==> src/rtl/conway_window_gen_pkg.sv <==
// conway_pkg: shared constants for the Conway 3x3 window generator.
//   NBR_A..NBR_H : bit positions of the eight neighbours inside out_nbr
//                  ({A..H} = {NW,N,NE,W,E,SW,S,SE}, A in bit 7)
//   LOAD_FIRST/LOAD/EMIT/EMIT_LAST : FSM state encoding
//   DEF_GRID_W/DEF_GRID_H          : default grid size
package conway_pkg;
  localparam int NBR_A = 7;
  localparam int NBR_B = 6;
  localparam int NBR_C = 5;
  localparam int NBR_D = 4;
  localparam int NBR_E = 3;
  localparam int NBR_F = 2;
  localparam int NBR_G = 1;
  localparam int NBR_H = 0;

  localparam logic [1:0] LOAD_FIRST = 2'd0;
  localparam logic [1:0] LOAD       = 2'd1;
  localparam logic [1:0] EMIT       = 2'd2;
  localparam logic [1:0] EMIT_LAST  = 2'd3;

  localparam int DEF_GRID_W = 16;
  localparam int DEF_GRID_H = 16;
endpackage

==> src/rtl/conway_window_gen_if.sv <==
// conway_window_gen_if: cell-stream input and window output of the generator.
//   in_valid/in_ready/in_cell          : raster-order cell stream
//   out_valid/out_ready                : window handshake
//   out_nbr/out_self/out_row/out_col/out_last : window payload
// Modports: slave = generator side, master = producer/consumer environment.
interface conway_window_gen_if
  import conway_pkg::*;
#(
  parameter int GRID_W = DEF_GRID_W,
  parameter int GRID_H = DEF_GRID_H
);
  localparam int COL_W = $clog2(GRID_W);
  localparam int ROW_W = (GRID_H > 1) ? $clog2(GRID_H) : 1;

  logic             in_valid;
  logic             in_ready;
  logic             in_cell;
  logic             out_valid;
  logic             out_ready;
  logic [7:0]       out_nbr;
  logic             out_self;
  logic [ROW_W-1:0] out_row;
  logic [COL_W-1:0] out_col;
  logic             out_last;

  modport slave (
    input  in_valid, in_cell, out_ready,
    output in_ready, out_valid, out_nbr, out_self, out_row, out_col, out_last
  );

  modport master (
    output in_valid, in_cell, out_ready,
    input  in_ready, out_valid, out_nbr, out_self, out_row, out_col, out_last
  );
endinterface

==> src/rtl/conway_window_gen_row_shift.sv <==
// conway_row_shift: serial-in row register with beat counter.
//   clk, rst  : clock, synchronous active-high reset
//   shift_en  : accept bit_in this cycle
//   bit_in    : incoming cell, column order 0..GRID_W-1
//   row_full  : complete row including bit_in (meaningful when row_done)
//   row_done  : this beat completes a row
module conway_row_shift #(
  parameter int GRID_W = 16
) (
  input  logic              clk,
  input  logic              rst,
  input  logic              shift_en,
  input  logic              bit_in,
  output logic [GRID_W-1:0] row_full,
  output logic              row_done
);
  localparam int CNT_W = $clog2(GRID_W);
  localparam logic [CNT_W-1:0] LAST_BEAT = CNT_W'(GRID_W - 1);

  // Cells enter at the top and move down, so column 0 ends in bit 0.
  logic [GRID_W-2:0] shreg;
  logic [CNT_W-1:0]  beat;

  assign row_full = {bit_in, shreg};
  assign row_done = shift_en && (beat == LAST_BEAT);

  always_ff @(posedge clk) begin
    if (rst) begin
      shreg <= '0;
      beat  <= '0;
    end else if (shift_en) begin
      shreg <= row_full[GRID_W-1:1];
      beat  <= row_done ? '0 : beat + 1'b1;
    end
  end
endmodule

==> src/rtl/conway_window_gen.sv <==
// conway_window_gen: buffers three rows of a raster cell stream and emits one
// registered 3x3 neighbourhood per cell in raster order, dead padding at edges.
//   clk, rst : clock, synchronous active-high reset
//   bus      : conway_window_gen_if.slave (cell stream in, windows out)
//   pop_count/pop_valid : only with ALIVE_COUNT_EN defined; alive-cell count of
//                         the frame, pulsed after the final input beat.
module conway_window_gen
  import conway_pkg::*;
#(
  parameter int GRID_W = DEF_GRID_W,
  parameter int GRID_H = DEF_GRID_H
) (
  input  logic clk,
  input  logic rst,
  conway_window_gen_if.slave bus
`ifdef ALIVE_COUNT_EN
  ,
  output logic [$clog2(GRID_W*GRID_H+1)-1:0] pop_count,
  output logic                               pop_valid
`endif
);
  localparam int COL_W = $clog2(GRID_W);
  localparam int ROW_W = (GRID_H > 1) ? $clog2(GRID_H) : 1;
  localparam logic [COL_W-1:0] LAST_COL = COL_W'(GRID_W - 1);
  localparam logic [ROW_W-1:0] LAST_ROW = ROW_W'(GRID_H - 1);

  logic [1:0]        state;
  logic [ROW_W-1:0]  r, r_nx;
  logic [GRID_W-1:0] prev_row, cur_row, nxt_row, row_full;
  logic              row_done, in_fire, out_fire;
  logic [COL_W-1:0]  col_nx;

  logic              in_ready_q, out_valid_q, out_self_q, out_last_q;
  logic [7:0]        out_nbr_q;
  logic [ROW_W-1:0]  out_row_q;
  logic [COL_W-1:0]  out_col_q;

  assign in_fire  = bus.in_valid & in_ready_q;
  assign out_fire = out_valid_q & bus.out_ready;
  assign r_nx     = r + 1'b1;
  assign col_nx   = out_col_q + 1'b1;

  assign bus.in_ready  = in_ready_q;
  assign bus.out_valid = out_valid_q;
  assign bus.out_nbr   = out_nbr_q;
  assign bus.out_self  = out_self_q;
  assign bus.out_row   = out_row_q;
  assign bus.out_col   = out_col_q;
  assign bus.out_last  = out_last_q;

  conway_row_shift #(.GRID_W(GRID_W)) u_row_shift (
    .clk      (clk),
    .rst      (rst),
    .shift_en (in_fire),
    .bit_in   (bus.in_cell),
    .row_full (row_full),
    .row_done (row_done)
  );

  // Returns {nbr[7:0], self}. Rows are padded with a dead cell on each side so
  // a 3-bit slice starting at col always holds {col+1, col, col-1}.
  function automatic logic [8:0] window(input logic [GRID_W-1:0] p,
                                        input logic [GRID_W-1:0] c,
                                        input logic [GRID_W-1:0] n,
                                        input logic [COL_W-1:0]  col);
    logic [2:0] pw, cw, nw;
    logic [7:0] nbr;
    pw = 3'({1'b0, p, 1'b0} >> col);
    cw = 3'({1'b0, c, 1'b0} >> col);
    nw = 3'({1'b0, n, 1'b0} >> col);
    nbr = '0;
    nbr[NBR_A] = pw[0];
    nbr[NBR_B] = pw[1];
    nbr[NBR_C] = pw[2];
    nbr[NBR_D] = cw[0];
    nbr[NBR_E] = cw[2];
    nbr[NBR_F] = nw[0];
    nbr[NBR_G] = nw[1];
    nbr[NBR_H] = nw[2];
    return {nbr, cw[1]};
  endfunction

  always_ff @(posedge clk) begin
    if (rst) begin
      state       <= LOAD_FIRST;
      r           <= '0;
      prev_row    <= '0;
      cur_row     <= '0;
      nxt_row     <= '0;
      in_ready_q  <= 1'b0;
      out_valid_q <= 1'b0;
      out_nbr_q   <= '0;
      out_self_q  <= 1'b0;
      out_row_q   <= '0;
      out_col_q   <= '0;
      out_last_q  <= 1'b0;
    end else begin
      case (state)
        LOAD_FIRST: begin
          in_ready_q <= 1'b1;
          if (row_done) begin
            prev_row <= '0;
            cur_row  <= row_full;
            if (GRID_H == 1) begin
              // Single-row frame: emit straight away with dead rows above/below.
              nxt_row                 <= '0;
              state                   <= EMIT_LAST;
              in_ready_q              <= 1'b0;
              {out_nbr_q, out_self_q} <= window('0, row_full, '0, '0);
              out_valid_q             <= 1'b1;
              out_row_q               <= '0;
              out_col_q               <= '0;
              out_last_q              <= 1'b0;
            end else begin
              state <= LOAD;
            end
          end
        end
        LOAD: begin
          if (row_done) begin
            nxt_row                 <= row_full;
            state                   <= EMIT;
            in_ready_q              <= 1'b0;
            {out_nbr_q, out_self_q} <= window(prev_row, cur_row, row_full, '0);
            out_valid_q             <= 1'b1;
            out_row_q               <= r;
            out_col_q               <= '0;
            out_last_q              <= 1'b0;
          end
        end
        EMIT, EMIT_LAST: begin
          if (out_fire) begin
            if (out_col_q != LAST_COL) begin
              {out_nbr_q, out_self_q} <= window(prev_row, cur_row, nxt_row, col_nx);
              out_col_q               <= col_nx;
              out_last_q              <= (state == EMIT_LAST) && (col_nx == LAST_COL);
            end else if (state == EMIT) begin
              prev_row <= cur_row;
              cur_row  <= nxt_row;
              r        <= r_nx;
              if (r_nx == LAST_ROW) begin
                // Last row is already buffered: start its windows without a gap.
                nxt_row                 <= '0;
                state                   <= EMIT_LAST;
                {out_nbr_q, out_self_q} <= window(cur_row, nxt_row, '0, '0);
                out_row_q               <= r_nx;
                out_col_q               <= '0;
                out_last_q              <= 1'b0;
              end else begin
                state       <= LOAD;
                out_valid_q <= 1'b0;
                in_ready_q  <= 1'b1;
              end
            end else begin
              state       <= LOAD_FIRST;
              r           <= '0;
              prev_row    <= '0;
              out_valid_q <= 1'b0;
              out_last_q  <= 1'b0;
              in_ready_q  <= 1'b1;
            end
          end
        end
        default: state <= LOAD_FIRST;
      endcase
    end
  end

`ifdef ALIVE_COUNT_EN
  localparam int POP_W = $clog2(GRID_W*GRID_H+1);
  logic [POP_W-1:0] pop_acc;
  logic             frame_end;

  // The final beat of a frame completes row H-1.
  assign frame_end = row_done &&
                     (((state == LOAD_FIRST) && (GRID_H == 1)) ||
                      ((state == LOAD) && (r_nx == LAST_ROW)));

  always_ff @(posedge clk) begin
    if (rst) begin
      pop_acc   <= '0;
      pop_count <= '0;
      pop_valid <= 1'b0;
    end else begin
      pop_valid <= 1'b0;
      pop_count <= '0;
      if (in_fire) begin
        if (frame_end) begin
          pop_count <= pop_acc + POP_W'(bus.in_cell);
          pop_valid <= 1'b1;
          pop_acc   <= '0;
        end else begin
          pop_acc <= pop_acc + POP_W'(bus.in_cell);
        end
      end
    end
  end
`endif
endmodule
==> src/flat_wrapper.sv <==
// flat-port wrapper written by rule: the top's interface ports become plain ports
module conway_window_gen_flat import conway_pkg::*;
#(
  parameter int GRID_W = DEF_GRID_W,
  parameter int GRID_H = DEF_GRID_H
)
  (clk, rst, bus_in_valid, bus_in_cell, bus_out_ready, bus_in_ready, bus_out_valid, bus_out_nbr, bus_out_self, bus_out_row, bus_out_col, bus_out_last);
  conway_window_gen_if #(.GRID_W(GRID_W), .GRID_H(GRID_H)) bus_i ();
  input  logic clk;
  input  logic rst;
  input wire logic [$bits(bus_i.in_valid)-1:0] bus_in_valid;
  input wire logic [$bits(bus_i.in_cell)-1:0] bus_in_cell;
  input wire logic [$bits(bus_i.out_ready)-1:0] bus_out_ready;
  output wire logic [$bits(bus_i.in_ready)-1:0] bus_in_ready;
  output wire logic [$bits(bus_i.out_valid)-1:0] bus_out_valid;
  output wire logic [$bits(bus_i.out_nbr)-1:0] bus_out_nbr;
  output wire logic [$bits(bus_i.out_self)-1:0] bus_out_self;
  output wire logic [$bits(bus_i.out_row)-1:0] bus_out_row;
  output wire logic [$bits(bus_i.out_col)-1:0] bus_out_col;
  output wire logic [$bits(bus_i.out_last)-1:0] bus_out_last;
  assign bus_i.in_valid = bus_in_valid;
  assign bus_i.in_cell = bus_in_cell;
  assign bus_i.out_ready = bus_out_ready;
  assign bus_in_ready = bus_i.in_ready;
  assign bus_out_valid = bus_i.out_valid;
  assign bus_out_nbr = bus_i.out_nbr;
  assign bus_out_self = bus_i.out_self;
  assign bus_out_row = bus_i.out_row;
  assign bus_out_col = bus_i.out_col;
  assign bus_out_last = bus_i.out_last;
  conway_window_gen #(.GRID_W(GRID_W), .GRID_H(GRID_H)) u_core (.clk(clk), .rst(rst), .bus(bus_i));
endmodule
==> config.mk <==
export PLATFORM = asap7
export DESIGN_NAME = conway_window_gen_flat
export DESIGN_NICKNAME = d
export VERILOG_FILES = /design/src/rtl/conway_window_gen_pkg.sv /design/src/rtl/conway_window_gen_if.sv /design/src/rtl/conway_window_gen_row_shift.sv /design/src/rtl/conway_window_gen.sv /design/src/flat_wrapper.sv
export SDC_FILE = /design/constraint.sdc
export NUM_CORES = 1
export LEC_CHECK = 0
export BUFFER_PORTS_ARGS = -buffer_cell BUFx4_ASAP7_75t_R
export CAP_MARGIN = 20
export CELL_PAD_IN_SITES_DETAIL_PLACEMENT = 1
export CELL_PAD_IN_SITES_GLOBAL_PLACEMENT = 2
export CORE_MARGIN = 2
export CORE_UTILIZATION = 44
export CORNER = BC
export DETAILED_ROUTE_END_ITERATION = 8
export PLACE_DENSITY = 0.95
export REMOVE_ABC_BUFFERS = 1
export SYNTH_ARGS = -nofsm -noshare
export SYNTH_HDL_FRONTEND = slang
export SYNTH_SLANG_ARGS = --single-unit
export TNS_END_PERCENT = 10
==> constraint.sdc <==
# times in ps, capacitances in fF
create_clock -name clk -period 691 [get_ports clk]
set_input_delay 34.55 -clock clk [delete_from_list [all_inputs] [get_ports clk]]
set_output_delay 34.55 -clock clk [all_outputs]
set_load 0.5 [all_outputs]
======== Yosys cells after proc, flatten, opt, wreduce, memory -nomap -nowiden ========
Index checks and enable logic that the tools add are counted.
operators by class
  bitwise operators ....................... 3
  equality and inequality tests ........... 17
  reduce and logical (&&, ||, !) cells .... 15
  shifts and indexed selects .............. 3
  mux-type cells .......................... 65
  add/subtract/negate cells ............... 3
operators by type and width
  cell                                                             count
  16-bit 2-to-1 mux                                                12
  16-bit case mux with 2 select lines                              3
  17-bit by 4-bit >> shifter with 3-bit output                     3
  4-bit 2-to-1 mux                                                 12
  8-bit 2-to-1 mux                                                 5
  1-bit 2-to-1 mux                                                 19
  4-bit case mux with 2 select lines                               2
  8-bit case mux with 2 select lines                               1
  4-bit AND reduction                                              4
  5-bit AND reduction                                              3
  4-bit by 1-bit adder with 4-bit output, second input constant    3
  4-bit equality test, second input constant                       3
  2-bit 2-to-1 mux                                                 6
  2-bit by 1-bit != test with 1-bit output, second input constant  3
  2-bit != test, second input constant                             3
  3-bit by 1-bit != test with 1-bit output, second input constant  2
  1-bit case mux with 2 select lines                               3
  2-bit case mux with 3 select lines                               1
  6-bit AND reduction                                              1
  2-bit equality test, second input constant                       2
  4-bit by 3-bit != test with 1-bit output, second input constant  1
  4-bit != test, second input constant                             1
  2-bit nonzero test                                               2
  3-bit != test, second input constant                             1
  other kinds (8)                                                  10
word-level totals
  bits in registers ....................... 93
  input port bits ......................... 5
  output and inout port bits .............. 20

======== Depth between registers and ports, before layout ========
Gate-level depths: netlist (run 1).
  depth after elaboration ................. 7
  depth in mapped cells ................... 9
  gate-level depth less buffers ........... 6

======== Cells and area by module ========
From an unflattened synthesis (run 1), not the netlist that was laid out.
unflattened totals
  cells, all modules ...................... 717
  area total of the unflattened synthesis .. 87.757 um2
modules (own cells, without submodules)
  module             times used  cells each  area an instance (um2)
  conway_window_gen  1           632         76.180
  conway_row_shift   1           85          11.577

======== Worst setup path before layout (run 1) ========
Ideal clock, no wire load.
  path type ............................... register to register
  start ................................... reg u_core.r[1]
  end ..................................... reg u_core.out_nbr_q[5], in the netlist u_core.bus.out_nbr[5]
  stages on the path, launching flop included .. 8
  buffers on the path ..................... 1
  slack ................................... 464.7 ps
  setup time .............................. 15.4 ps
  arrival time ............................ 210.9 ps
  path through ............................ DFFHQNx1 -> OR2x2 -> OR5x1 -> AO21x1 -> BUFx6f -> INVx1 -> AND3x1 -> AO32x1
between the ends
  cells in the longest elaborated chain, start to end .. 4
ends and longest elaborated chain
  what                                                       RTL line                  RTL
  start, declared                                            conway_window_gen.sv:28   logic [ROW_W-1:0] r, r_nx;
  start signal, assigned                                     conway_window_gen.sv:140  r <= r_nx;
  4-bit by 1-bit adder with 4-bit output                     conway_window_gen.sv:40   assign r_nx = r + 1'b1;
  4-bit equality test                                        conway_window_gen.sv:141  if (r_nx == LAST_ROW) begin
  3-bit by 1-bit != test with 1-bit output (no source line)  n/a
  5-bit AND reduction (no source line)                       n/a
  end signal, assigned                                       conway_window_gen.sv:124  {out_nbr_q, out_self_q} <= window(prev_row, cur_row, row_full, '0);
  end signal, assigned                                       conway_window_gen.sv:134  {out_nbr_q, out_self_q} <= window(prev_row, cur_row, nxt_row, col_nx);
  end signal, assigned                                       conway_window_gen.sv:145  {out_nbr_q, out_self_q} <= window(cur_row, nxt_row, '0, '0);
  end, declared                                              conway_window_gen.sv:34   logic [7:0] out_nbr_q;
Every way passes these cells.
A chain may end at the register's enable or synchronous reset.

======== Worst setup path after layout (run 1) ========
  start ................................... reg u_core.out_col_q[0], in the netlist u_core.bus.out_col[0]
  end ..................................... reg u_core.out_nbr_q[3], in the netlist u_core.bus.out_nbr[3]
between the ends
  cells in the longest elaborated chain, start to end .. 5
ends and longest elaborated chain
  what                                          RTL line                  RTL
  start, declared                               conway_window_gen.sv:36   logic [COL_W-1:0] out_col_q;
  start signal, assigned                        conway_window_gen.sv:135  out_col_q <= col_nx;
  4-bit by 1-bit adder with 4-bit output        conway_window_gen.sv:41   assign col_nx = out_col_q + 1'b1;
  17-bit by 4-bit >> shifter with 3-bit output  conway_window_gen.sv:69   cw = 3'({1'b0, c, 1'b0} >> col);
  8-bit 2-to-1 mux                              conway_window_gen.sv:133  if (out_col_q != LAST_COL) begin
  8-bit 2-to-1 mux                              conway_window_gen.sv:132  if (out_fire) begin
  8-bit case mux with 2 select lines            conway_window_gen.sv:98   case (state)
  end signal, assigned                          conway_window_gen.sv:109  {out_nbr_q, out_self_q} <= window('0, row_full, '0, '0);
  end signal, assigned                          conway_window_gen.sv:134
  end signal, assigned                          conway_window_gen.sv:145
Several ways; a longest one is shown, not always the timed one. The select of a mux whose other input is x is not followed.

==> results of run 1 <==
[metrics by stage]
step,cells,power (W)
final,788,0.000385
after global routing,788,0.000393
after CTS,788,0.000386
after detailed placement,772,0.000231
after global placement,772,0.000231
after floorplan,645,0.000226
[Yosys cell counts (all sizes together)]
master,number,share of area
OAI21,7,0.0096
XOR2,1,0.0019
AO22,2,0.0031
OAI22,20,0.034
AOI211,16,0.033
OR5,2,0.0028
AND3,15,0.016
NOR2,27,0.029
AND2,43,0.045
OA21,34,0.041
OR2,7,0.0079
OR3,38,0.041
AOI21,8,0.011
OR4,8,0.0096
NAND3,1,0.0019
BUF,58,0.059
XNOR2,4,0.0076
INV,87,0.045
AO221,4,0.0069
AO222,2,0.0041
AO32,4,0.0055
AO21,49,0.051
OA33,1,0.0017
OA211,102,0.14
NAND2,70,0.073
DFFHQN,93,0.32
[power groups by stage]
stage                     sequential [W]  combinational (W)  clock (W)
after global routing            0.000205          0.0000187   0.000169
final                           0.000205          0.0000175   0.000162
after floorplan                 0.000214          0.0000128          0
after detailed placement        0.000214          0.0000176          0
after CTS                       0.000205          0.0000177   0.000163
after global placement          0.000214          0.0000174          0
[cell families after synthesis]
group	after synthesis
compound gates	249
simple gates	211
buf+inv	145
flops	93
xor+xnor	5
[registers in the layout (all words and copies together), names as in the netlist, 2 cells and up]
name	cells
u_core.cur_row	16
u_core.bus.out_nbr	8
u_core.u_row_shift.shreg	15
u_core.state	2
u_core.prev_row	16
u_core.nxt_row	16
u_core.r	4
u_core.bus.out_col	4
u_core.u_row_shift.beat	4
u_core.bus.out_row	4
[layout make-up]
type / instances / area share
repair buffers: 27 / 0.0309
clock buffers: 12 / 0.0231
inverters: 87 / 0.0435
multi-input cells: 465 / 0.556
well taps: 100 / 0.0332
flip-flops and latches: 93 / 0.309
clock inverters: 4 / 0.00431
[layer usage]
layer,track usage,share of wire,vias to the layer above
M1,-,-,2417
M2,0.167,0.40,3602
M3,0.148,0.51,321
M4,0.0131,0.069,30
M5,0.0148,0.014,0
M6,0,0,0
M7,0,0,-
[critical path, stage by stage, from the launching register on]
cell      delay [ps]
DFFHQNx1         124
INVx1            108
OA211x2           69
OR3x1             21
OA211x2           25
OR5x1             29
AO32x1            23
[how the worst max path moves through the flow]
stage	slack, ps	start	endpoint	cells past startpoint
detailed placement	284	u_core.bus.out_col[0]	u_core.bus.out_nbr[3]	6
CTS	288	u_core.bus.out_col[0]	u_core.bus.out_nbr[3]	6
global route	264	u_core.bus.out_col[0]	u_core.bus.out_nbr[3]	6
floorplan	190	u_core.bus.out_col[1]	u_core.bus.out_row[3]	6
finish	273	u_core.bus.out_col[0]	u_core.bus.out_nbr[3]	6
global placement	290	u_core.bus.out_col[0]	u_core.bus.out_nbr[3]	6
==> key figures, run 1 <==
STA
  – Fmax: 2390 MHz
  – Relative slew margins: 0.318
  – Clock skew: 5.03 ps
  – Tcrit/Tclk final: 0.605
  – Final hold slack: 5.48 ps
  – Fin crit period: 418 ps
  – Hold Violations, Final: 0
  – TNS Setup: 0 ps
  – Worst-Margin Slew: 218 ps
  – RSZ-0062 raised after global routing: no
  – Final worst slack: 273 ps
  – Setup violators final: 0
  – Max Slew Vio Count: 0

Setup path
  – Worst setup SP type: register
  – Critical Path RT: 742 ps
  – Setup CP Type: reg -> reg
  – Reg-to-Reg Start: u_core.bus.out_col[0]
  – CP Capture Type: register
  – R2r worst-path depth: 6
  – Critical path peak fanout: 45
  – Reg2Reg Capture Point: u_core.bus.out_nbr[3]
  – Worst reg2reg setup slack: 273 ps
  – Crit path arrival time: 469 ps

Cells and area
  – Antenna cells: 0
  – Final net count: 688
  – Storage cell area: 27.1 µm²
  – Share of cells above drive strength 1: 0.362
  – Fillers: 1230
  – Area of the multi-input gates: 48.9 µm²
  – Commonest non-fill, non-tap cell in the layout: OA211x2
  – Final core occ: 0.471
  – Commonest cells after routing, fill and taps aside: 102 x OA211x2, 92 x DFFHQNx1, 86 x INVx1
  – Layout Area Growth over Synthesis: 3.59%
  – Post-route cell area: 87.9 µm²

Floorplan
  – Chip Width: 17.9 µm
  – DIE HEIGHT: 17.9 µm
  – Starting Density: 0.454
  – Cell Rows: 50
  – Core footprint: 187 µm²
  – Die ar.: 320 µm²
  – Top-Level Pins: 25

Placement
  – Routability cong.: 0.579
  – Cell Area, Placed: 85.5 µm²
  – Setup Slack @ Placement: 284 ps
  – Hpwl dp: 1330 µm
  – Port bufs: 24

Yosys
  – Warnings from Yosys: 1
  – Sequential fraction of the synthesis area: 0.320
  – Adder-cell share of the synthesized area: 0
  – Post-synthesis simple-gate area fraction: 0.226
  – Compound-Gate Fraction of Synth Area: 0.341
  – Distinct cells, synth: 38
  – Cells after Synth: 703
  – Post-synthesis xor/xnor area fraction: 0.00946
  – Largest family of logic cells by synthesized area: compound AO/OA/AOI/OAI gates
  – Yosys reg bits: 93
  – Syn_area_per_cell: 0.121 µm²
  – Post-Syn Area: 84.8 µm²

Power
  – Gate power share: 0.046
  – Switch Pwr: 0.0000903 W
  – Sequential Power Share: 0.533
  – Power share of the clock group: 0.421
  – Leak Pwr: 60.4 nW
  – Internal: 0.000295 W
  – Sw frac: 0.234
  – P per Cell Area: 4380 mW/mm²
  – Worst-case vdd ir drop: 1.38 mV

Flow run
  – Max_cap viols: 0

Detailed routing
  – Vias per cell: 8.08
  – Drt initial violations: 203
  – DR pass1 iterations: 4
  – DRC viols: 0
  – M2 WL: 768 µm
  – Final WL: 1910 µm
  – Routed Antenna Nets: 0
  – Via count: 6370
  – DR WL/cell: 2.42 µm
  – M4 WL: 131 µm
  – DR WL M3: 980 µm

Hold path
  – Hold Crit Class: in -> reg
  – Worst Hold Depth: 2
  – Worst hold endpoint: u_core.r[2]
  – Worst hold start: rst

Clock tree
  – Max Root-Sink Buffers: 2
  – Clock Sinks: 93
  – Worst-path clk slew: 25 ps
  – Setup bufs post-CTS: 0
  – Worst-Skew Late Latency: 52 ps
  – Resized cells post-CTS: 0
  – Root Buffer: BUFx4
  – Hold Buf Count CTS: 0
  – CTS Buf Count: 9
  – TritonCTS clock tree: built
  – Htree depth: 3

Global routing
  – Overall Global Routing Usage: 0.0714
  – First-pass GRT wire length: 3040 µm
  – Largest net degree at the start of global routing: 65
  – Overflow after GRT: 0
  – Vias in the first global route: 5807

Outcome
  – Status: finished clean
(Power assumes the default switching activity.)
==> inputs of run 2 (changes only) <==
- ABC_AREA: not set -> 1
- CORE_UTILIZATION: 44 -> 41
- PLACE_DENSITY: 0.95 -> 0.91
- clock period: 691 -> 405 ps (I/O delays scaled with it)
==> key figures, run 2 <==
Hold path
  – Worst Hold Depth: 3
  – Hold Crit Class: in -> reg

Floorplan
  – DIE HEIGHT: 18.8 µm
  – Starting Density: 0.417
  – Top-Level Pins: 25
  – Chip Width: 18.8 µm
  – Cell Rows: 54
  – Core footprint: 214 µm²
  – Die ar.: 352 µm²

Yosys
  – Predominant post-synthesis flop cell: DFFHQNx1
  – Post-synth top cells: 104 x OAI21x1, 101 x INVx1, 99 x NOR2x1, 93 x DFFHQNx1
  – Sequential fraction of the synthesis area: 0.303
  – Warnings from Yosys: 1
  – Yosys reg bits: 93
  – Area contributors post-synth: DFFHQNx1 30%, OAI21x1 14%, NOR2x1 9.7%, AOI21x1 9.1%, NAND2x1 6.9%
  – Cells after Synth: 746
  – Post-Syn Area: 89.4 µm²
  – Syn_area_per_cell: 0.120 µm²
  – Largest area contributor in the netlist: DFFHQNx1
  – Distinct cells, synth: 32
  – Most common cell in the netlist: OAI21x1
  – Post-synth top area share: 0.303
  – Post-synth ARST share: 0

Clock tree
  – Htree depth: 3
  – Max Root-Sink Buffers: 2
  – Resized cells post-CTS: 0
  – CTS Buf Count: 9
  – Setup bufs post-CTS: 0
  – Clock Sinks: 93
  – Worst-path clk slew: 23 ps
  – TritonCTS clock tree: built
  – Worst-Skew Late Latency: 51 ps
  – Root Buffer: BUFx4

Cells and area
  – Commonest non-fill, non-tap cell in the layout: OAI21x1
  – Biggest regs: u_core.cur_row (16), u_core.nxt_row (16), u_core.prev_row (16)
  – Final cell count without fillers: 858
  – Layout Area Growth over Synthesis: 5.58%
  – Share of cells above drive strength 1: 0.177
  – Area of the multi-input gates: 53.4 µm²
  – Storage cell area: 27.1 µm²
  – Commonest cells after routing, fill and taps aside: 104 x OAI21x1, 100 x INVx1, 99 x NOR2x1
  – Final net count: 750
  – Fillers: 1362
  – Post-route cell area: 94.4 µm²
  – Antenna cells: 0

STA
  – Clock skew: 4.74 ps
  – TNS Setup: 0 ps
  – RSZ-0062 raised after global routing: no
  – Fin crit period: 294 ps
  – Hold Violations, Final: 0
  – Tcrit/Tclk final: 0.727
  – Setup violators final: 0
  – Max Slew Vio Count: 0
  – Fmax: 3400 MHz
  – Final hold slack: 5.71 ps
  – Worst-Margin Slew: 159 ps
  – Relative slew margins: 0.502

Detailed routing
  – Via count: 6232
  – DRC viols: 0
  – Drt initial violations: 133
  – Vias per cell: 7.26
  – Routed Antenna Nets: 0
  – DR WL/cell: 2.29 µm
  – DR pass1 iterations: 4
  – Final WL: 1970 µm

Power
  – Power share of the clock group: 0.175
  – P per Cell Area: 16900 mW/mm²
  – Leak Pwr: 55.8 nW
  – Sw frac: 0.442
  – Internal: 0.000888 W
  – Sequential Power Share: 0.371
  – Switch Pwr: 0.000703 W
  – Worst-case vdd ir drop: 4.24 mV
  – Gate power share: 0.454

Global routing
  – Vias in the first global route: 6001
  – Overall Global Routing Usage: 0.0690
  – Largest net degree at the start of global routing: 42
  – First-pass GRT wire length: 3120 µm
  – Overflow after GRT: 0

Placement
  – Cell Area, Placed: 91.8 µm²
  – Routability cong.: 0.577
  – Placed Cells: 840
  – Hpwl dp: 1460 µm
  – Port bufs: 24

Flow run
  – Max_cap viols: 0

Setup path
  – Worst setup SP type: register
  – Setup CP Type: reg -> reg
  – Crit path arrival time: 332 ps
  – CP Capture Type: register
  – Critical path peak fanout: 32
  – Critical Path RT: 442 ps
  – R2r worst-path depth: 8

Outcome
  – Status: finished clean
run 2: cells by family after synthesis:
group	count (synthesis)	synth area share
AO/OA/AOI/OAI	282	0.366
flip-flops	93	0.303
AND/OR/NAND/NOR	209	0.216
buffers and inverters	154	0.0997
XOR/XNOR	8	0.0144
run 2: layout make-up:
class                   count  area share
clock inverters             4     0.00402
clock buffers              12      0.0215
well taps                 108      0.0334
multi-input cells         499       0.565
repair buffers             37      0.0389
flip-flops and latches     93       0.287
inverters                 105      0.0494
run 2: power by group through the flow:
stage	logic [W]	clock network, W	registers [W]
after floorplan	0.000608	0	0.000610
after global placement	0.000711	0	0.000606
after detailed placement	0.000722	0	0.000608
after CTS	0.000724	0.000280	0.000592
after global routing	0.000758	0.000290	0.000597
final	0.000722	0.000278	0.000591
run 2: critical path, stage by stage (launching register included):
cell,delay (ps)
DFFHQNx1,61
NOR2x2,30
AND2x4,26
NOR2x2,20
NOR2x2,37
NAND3x2,16
BUFx3,37
OAI21x1,16
AOI21x1,12
run 2: final timing paths:
kind	from	to	slack, ps
max reg2reg	u_core.bus.out_col[1]	u_core.cur_row[9]	111
min	rst	u_core.bus.in_ready	6
max	u_core.bus.out_col[1]	u_core.cur_row[9]	111
min reg2reg	u_core.bus.out_row[2]	u_core.bus.out_row[2]	37
run 2: repair_timing:
item	in CTS	in global routing
hold buffers	2	0
endpoints found under the hold margin	17	0
endpoints found under the setup margin	0	0
run 2: metrics by stage:
| step | setup WS (ps) | utilization | power [W] |
|---|---|---|---|
| floorplan | -20.7 | - | 0.00122 |
| global placement | 123 | 0.429 | 0.00132 |
| detailed placement | 122 | 0.429 | 0.00133 |
| CTS | 116 | 0.441 | 0.00159 |
| global route | 100 | 0.441 | 0.00165 |
| finish | 111 | 0.441 | 0.00159 |
run 2: per-layer routing:
metal | up-vias | wire (µm) | GRT usage
M2 | 3515 | 806 | 0.163
M3 | 236 | 1010 | 0.144
M1 | 2446 | - | -
M4 | 35 | 115 | 0.00873
M7 | - | 0 | 0
M6 | 0 | 0 | 0
M5 | 0 | 40 | 0.0173
==> inputs of run 3 (changes only) <==
- clock period: 405 -> 300 ps (I/O delays scaled with it)
==> key figures, run 3 (same netlist as run 2, synthesis figures left out) <==
Clock tree
  – Hold Buf Count CTS: 4
  – Resized cells post-CTS: 0
  – Max Root-Sink Buffers: 2
  – Root Buffer: BUFx4
  – Worst-path clk slew: 21 ps
  – TritonCTS clock tree: built
  – Setup bufs post-CTS: 0
  – Htree depth: 3
  – CTS Buf Count: 9
  – Clock Sinks: 93
  – Worst-Skew Late Latency: 49 ps

Flow run
  – Max_cap viols: 0

Placement
  – Hpwl dp: 1460 µm
  – Port bufs: 24
  – Routability cong.: 0.575
  – Setup Slack @ Placement: 47.6 ps
  – Placed Cells: 849

Outcome
  – Status: finished clean

Global routing
  – Overflow after GRT: 0
  – First-pass GRT wire length: 3070 µm
  – Overall Global Routing Usage: 0.0673
  – Vias in the first global route: 6067
  – Largest net degree at the start of global routing: 41

Power
  – P per Cell Area: 21700 mW/mm²
  – Leak Pwr: 56.1 nW
  – Power share of the clock group: 0.132
  – Gate power share: 0.480
  – Internal: 0.00113 W
  – Switch Pwr: 0.000924 W
  – Sw frac: 0.451
  – Sequential Power Share: 0.388
  – Worst-case vdd ir drop: 5.81 mV
  – Overall Power: 0.00205 W

Floorplan
  – DIE HEIGHT: 18.8 µm
  – Cell Rows: 54
  – Die ar.: 352 µm²
  – Core footprint: 214 µm²
  – Starting Density: 0.417
  – Chip Width: 18.8 µm
  – Top-Level Pins: 25

Cells and area
  – Commonest cells after routing, fill and taps aside: 104 x OAI21x1, 100 x INVx1, 99 x NOR2x1
  – Area of the multi-input gates: 53.4 µm²
  – Antenna cells: 0
  – Commonest non-fill, non-tap cell in the layout: OAI21x1
  – Layout Area Growth over Synthesis: 5.77%
  – Storage cell area: 27.1 µm²
  – Share of cells above drive strength 1: 0.188
  – Biggest regs: u_core.cur_row (16), u_core.nxt_row (16), u_core.prev_row (16)
  – Final cell count without fillers: 868
  – Final net count: 762
  – Fillers: 1378

Setup path
  – Critical path peak fanout: 31
  – Crit path arrival time: 302 ps
  – R2r worst-path depth: 8
  – Setup CP Type: reg -> reg
  – Critical Path RT: 336 ps
  – CP Capture Type: register
  – Reg-to-Reg Start: u_core.state[0]
  – Worst setup SP type: register
  – CP peak stage delay: 63 ps
  – Reg2Reg Capture Point: u_core.nxt_row[15]
  – Slowest stage cell, crit path: DFFHQNx1
  – Worst reg2reg setup slack: 35 ps
  – Most used cell, CP: NOR2x1
  – Critical path cell sequence: NOR2x2, OAI21x1, NAND2x1, NOR2x1, NAND2x2, BUFx6f, NOR2x1, AOI211x1

STA
  – Max Slew Vio Count: 0
  – RSZ-0062 raised after global routing: no
  – Fmax: 3770 MHz
  – Worst-Margin Slew: 128 ps
  – Setup violators final: 0
  – Relative slew margins: 0.601
  – Clock skew: 3.12 ps
  – Hold Violations, Final: 0
  – Tcrit/Tclk final: 0.885
  – Final worst slack: 34.6 ps
  – Fin crit period: 265 ps

Detailed routing
  – Via count: 6217
  – Routed Antenna Nets: 0
  – DR WL M3: 954 µm
  – DRC viols: 0
  – DR WL/cell: 2.20 µm
  – M4 WL: 103 µm
  – Vias per cell: 7.16
  – M2 WL: 811 µm
  – Drt initial violations: 56
  – DR pass1 iterations: 3
  – Final WL: 1910 µm

Hold path
  – Worst hold start: rst
  – Hold Crit Class: in -> reg
  – Worst hold endpoint: u_core.bus.in_ready
  – Worst Hold Depth: 4
-- run 3: power by group through the flow --
stage	sequential [W]	combinational, W	clock (W)
2_1_floorplan	0.000824	0.000820	0
3_3_place_gp	0.000814	0.000969	0
3_5_place_dp	0.000817	0.000986	0
4_1_cts	0.000796	0.000989	0.000274
5_1_grt	0.000804	0.00104	0.000286
6_report	0.000795	0.000985	0.000270
-- run 3: area by class of cell --
type / instances / share of cell area
Tap cell: 108 / 0.0333
Clock inverter: 3 / 0.00262
Timing Repair Buffer: 49 / 0.0501
Clock buffer: 11 / 0.0134
Inverter: 105 / 0.0493
Multi-Input combinational cell: 499 / 0.564
Sequential cell: 93 / 0.287
-- run 3: worst max-delay path, delay by kind of cell, from the launching register on --
family,cells,cell delay (ps)
buf+inv,1,22
flops,1,63
compound gates,2,27
simple gates,5,119
-- run 3: metal layers --
metal  up-vias  GRT usage  share of wire
M7           -          0              0
M6           0          0              0
M5           0     0.0147          0.021
M4          35     0.0116          0.054
M3         210      0.140           0.50
M2        3504      0.158           0.42
M1        2468          -              -
-- run 3: worst max path at each step --
stage | start | to | slack [ps] | cells past startpoint
floorplan | u_core.bus.out_col[0] | u_core.bus.out_nbr[0] | -126 | 9
finish | u_core.state[0] | u_core.nxt_row[15] | 35 | 8
global route | u_core.state[0] | u_core.nxt_row[12] | 26 | 8
detailed placement | u_core.state[0] | u_core.nxt_row[12] | 48 | 8
CTS | u_core.state[0] | u_core.nxt_row[12] | 41 | 8
global placement | u_core.state[0] | u_core.nxt_row[15] | 54 | 8
-- run 3: stage by stage --
stage / area, µm² / util / setup TNS (ps) / hold slack [ps]
after global placement: 92.7 / 0.433 / 0 / 36.1
final: 94.6 / 0.442 / 0 / 11.8
after global routing: 94.6 / 0.442 / 0 / 11.1
after CTS: 94.5 / 0.441 / 0 / 1.03
after detailed placement: 92.7 / 0.433 / 0 / 36.3
after floorplan: 85.1 / - / -7401 / 9.73
